`config.mk`:
```
export PLATFORM = ihp-sg13g2
export DESIGN_NAME = tt_sweep_counter
export DESIGN_NICKNAME = d
export VERILOG_FILES = /design/src/rtl/tt_pkg.sv /design/src/rtl/tt_sweep_counter.sv
export SDC_FILE = /design/constraint.sdc
export NUM_CORES = 1
export LEC_CHECK = 0
export BUFFER_PORTS_ARGS = -buffer_cell sg13g2_buf_2
export CAP_MARGIN = 10
export CORE_AREA = 20 20 83 86
export DETAILED_ROUTE_END_ITERATION = 10
export DIE_AREA = 0 0 103 106
export PLACE_DENSITY = 0.32
export SETUP_SLACK_MARGIN = 0.02
export SYNTH_ARGS = -nofsm -noshare
export SYNTH_HDL_FRONTEND = slang
export SYNTH_SLANG_ARGS = --single-unit
```
`constraint.sdc`:
```
create_clock -name clk -period 0.8 [get_ports clk]
set_clock_uncertainty 0.05 [all_clocks]
set_input_delay 0.04 -clock clk [delete_from_list [all_inputs] [get_ports clk]]
set_output_delay 0.04 -clock clk [all_outputs]
set_load 0.005 [all_outputs]
```
`src/rtl/tt_pkg.sv`:
```
// Shared types and sizing helpers for the truth-table sweep checker.
package tt_pkg;

    typedef enum logic [1:0] {
        IDLE   = 2'd0,
        DRIVE  = 2'd1,
        SAMPLE = 2'd2,
        DONE   = 2'd3
    } tt_state_e;

    function automatic int tt_table_width(input int n_in);
        return 1 << n_in;
    endfunction

endpackage

```
`src/rtl/tt_sweep_counter.sv`:
```
// Minterm index register plus settle timer for the truth-table sweep.
module tt_sweep_counter
    import tt_pkg::*;
#(
    parameter int N_IN   = 3,
    parameter int SETTLE = 1
) (
    input  logic            clk,
    input  logic            reset,
    input  logic            clear,
    input  logic            advance,
    input  logic            count_en,
    output logic [N_IN-1:0] idx,
    output logic            last,
    output logic            settled
);

    localparam int CW = (SETTLE > 1) ? $clog2(SETTLE) : 1;
    // One spare bit so the terminal compare can never alias after a wrap.
    localparam logic [N_IN:0] LAST_IDX = {1'b0, {N_IN{1'b1}}};

    logic [N_IN:0] idx_q;
    logic [CW-1:0] cnt;

    always_ff @(posedge clk or posedge reset) begin
        if (reset) begin
            idx_q <= '0;
            cnt   <= '0;
        end else begin
            if (clear)
                idx_q <= '0;
            else if (advance)
                idx_q <= idx_q + 1'b1;

            if (clear || !count_en)
                cnt <= '0;
            else
                cnt <= cnt + 1'b1;
        end
    end

    assign idx     = idx_q[N_IN-1:0];
    assign last    = (idx_q == LAST_IDX);
    assign settled = (cnt == CW'(SETTLE - 1));

endmodule

```
Yosys cells after proc, flatten, opt, wreduce, memory -nomap -nowiden --
Cells that the tools add are included.
Word-level totals: register bits 5, output and inout port bits 5, bits of input ports 5
Cells by class: eq/ne operators 1, add/sub/neg operators 2, bitwise gates (word level) 1, multiplexer cells 3, reduce and logical (&&, ||, !) cells 3
Operator list (number):
- 4-bit 2-to-1 mux | 2
- 4-bit by 1-bit adder with 4-bit output (second input constant) | 1
- 4-bit by 3-bit == test with 1-bit output (second input constant) | 1
- 2-bit nonzero test | 1
- 1-bit adder (second input constant) | 1
- 1-bit zero test | 1
- 1-bit logical OR | 1
- 1-bit 2-to-1 mux | 1
- 1-bit inverter | 1

Longest topological paths before layout --
word-level depth 3, mapped depth 3

Worst setup path before layout --
No wires, ideal clock.
kind register -> register, start point register idx_q[0], end point register idx_q[3], data required time 0.629 ns, setup slack 0.144 ns, buffers on the path 0, data arrival time 0.485 ns, cell stages (with the launch flop) 4, cell sequence dfrbpq_1 > nand4_1 > xnor2_1 > nor2_1
On the way: cells in the longest elaborated chain, start to end 3
RTL lines:
- from (decl) | RTL line tt_sweep_counter.sv:22 | logic [N_IN:0] idx_q;
- from (signal assigned) | RTL line tt_sweep_counter.sv:33 | idx_q <= idx_q + 1'b1;
- 4-bit by 1-bit adder with 4-bit output | RTL line tt_sweep_counter.sv:33
- 4-bit 2-to-1 mux | RTL line tt_sweep_counter.sv:32 | else if (advance)
- 4-bit 2-to-1 mux | RTL line tt_sweep_counter.sv:30 | if (clear)
Every way passes these cells. The select of a mux whose other input is x is not followed. A chain may end at the register's enable or synchronous reset.

Worst setup path after layout --
start point register idx_q[0], end point register idx_q[1]
Same word-level chain as after synthesis.

==> results.ini <==
[run_status]
outcome = complete, no violations

[yosys]
synth_compound_area_frac = 0
yosysSeqAreaShare = 0.574
syn_area_um2 = 426
yosysTopAreaCell = dfrbpq_1
synth.avg_cell_area_um2 = 17.1
yosysMostFrequentCell = dfrbpq_1
synthMuxAreaShare = 0
synth_comb_area_leader = simple AND/OR/NAND/NOR gates
synthTopCellsByArea = dfrbpq_1, nor2_1, xnor2_1
synthSimpleGateAreaFrac = 0.187
synth_top_area_share = 0.574
ys_top_cells_by_count = dfrbpq_1, inv_1, nor2_1
synth_xor_area_frac = 0.136
syn-num-nets = 30
syn-instance-count = 25
synthFlopType = dfrbpq_1
synth-seq-cells = 5
yosys_warnings = 1
ys_types = 11

[setup_path]
cpLargestDelayFamily = flip-flops
worstSetupEndpointType = register
max_stage_delay_ns = 0.21
crit_path_start_kind = register
slowest_stage = dfrbpq_1
crit_required_ns = 0.77
cp_cell_sequence = buf_2 -> nand2_1 -> xor2_1 -> nor2_1
crit_buf_inv = 1
crit_fanout = 4
critical_path_class = reg2reg
cp.arrival_ns = 0.67

[placed_design]
dp_cells = 33
dpl.hpwl_um = 671
port_buffers = 9
globalplace.congestion = 0.508

[die]
ios = 10
die_h_um = 106
die_area_mm2 = 0.0109
rows = 16
nWellTaps = 0
core_region_area_mm2 = 0.00377
initial_core_util = 0.113
die_x_um = 103

[power_and_ir_drop]
p_per_area_mw_per_mm2 = 994
p_leak_nw = 202
peakVddDrop_mv = 1.39

[timing]
fmax_ghz = 1.44
hold_slack_ns = 0.00243
worst_pin_slew_ns = 0.144
finalSetupTns_ns = 0
min_period_over_period = 0.870
fin_crit_ns = 0.696
finalHoldViolations = 0
setup_violations = 0
rsz0062_at_grt = no
drv_fanout = 0
final-max-slew-violation-count = 0
slew_headroom = 0.942

[routing]
drt_iter0_drc = 1
drc = 0
routed_via_density = 5.13
routed_wl_um = 847
drtAntennaViolNets = 0
vias = 195
drt_pass1_iterations = 2
wl_per_cell_um = 22.3

[clock_network]
cts_setup_buffers = 0
clock_path_buffers = 2
cts.sinks = 5
cts_made_buffers = 3
cts.htree.levels = 1
cts_tree = built
clk_pin_slew_ns = 0.04
clk_latency_ns = 0.14
cts_root_buf = buf_2

[layout]
fin_nets = 44
fin_cells = 38
regArea_um2 = 245
diodes = 0
postLayoutCoreUtil = 0.146
multi_input_area_um2 = 138
areaGrowthSynthToFinish_pct = 29.4
fillerInstances = 284
drive_above_1_share = 0.342

[flow_run]
cap_viol_max_count = 0

[hold_path]
hold_path_class = in2reg

[grt]
grt_pass1_vias = 220
grt.total_usage = 0.0123
antenna_found_initial = 0
grt_max_degree = 6
grt_pass1_wl_mm = 1.27
grt_overflow = 0

-- layout make-up --
| type | instances | area share |
|---|---|---|
| repair buffers | 12 | 0.207 |
| multi-input cells | 13 | 0.250 |
| inverters | 4 | 0.0395 |
| clock inverters | 1 | 0.00987 |
| clock buffers | 3 | 0.0493 |
| flip-flops and latches | 5 | 0.444 |
-- state kept, by name (all words and copies together) (netlist names) --
| register | cells |
|---|---|
| cnt | 1 |
| idx_q | 4 |
-- timing repair --
item	4_1_cts	5_1_grt
hold buffers	1	0
resized for setup	0	1
setup endpoints to repair	0	1
endpoints found under the hold margin	1	0
-- cells by family (layout without fill, tap and decap cells) --
group / after synthesis / in the layout
simple gates: 9 / 9
buf+inv: 7 / 20
xor+xnor: 4 / 4
flops: 5 / 5
-- power breakdown --
group,switching (mW),internal [mW],total [mW]
logic,0.0228,0.0252,0.0480
registers,0.00643,0.353,0.359
clock network,0.0634,0.0772,0.141
total,0.0926,0.455,0.548
-- through the flow --
stage          total power, mW  setup WS [ns]  cell area, um^2
2_1_floorplan            0.383          0.144              426
3_3_place_gp             0.407          0.106              501
6_report                 0.548          0.104              552
3_5_place_dp             0.407          0.106              501
4_1_cts                  0.553         0.0898              550
5_1_grt                  0.570         0.0386              552
-- path summary, 6_finish.rpt --
kind,startpoint,to,slack [ns],depth (start not counted)
min in group asynchronous,reset,idx_q[0],0.16,2
max reg2reg,idx_q[0],idx_q[1],0.10,4
max in group asynchronous,reset,idx_q[2],0.52,2
min reg2reg,cnt,cnt,0.21,1
min,clear,idx_q[0],0.002,2
max,idx_q[0],idx_q[1],0.10,4
-- layer usage --
| metal | GRT usage | up-vias | wire length (um) |
|---|---|---|---|
| Metal1 | - | 105 | - |
| Metal2 | 0.0184 | 90 | 270 |
| Metal3 | 0.0290 | 0 | 577 |
| Metal4 | 0 | 0 | 0 |
| Metal5 | 0 | - | 0 |
-- cell usage in the layout, fill, tap and decap left out, drive strengths merged --
cell,count
dlygate4sd3,1
nand3,1
nor3,1
nor2,4
xnor2,2
nand2,1
xor2,2
dfrbpq,5
inv,5
and4,1
nand4,1
buf,14
No activity file was read; power rests on OpenSTA's default activity.
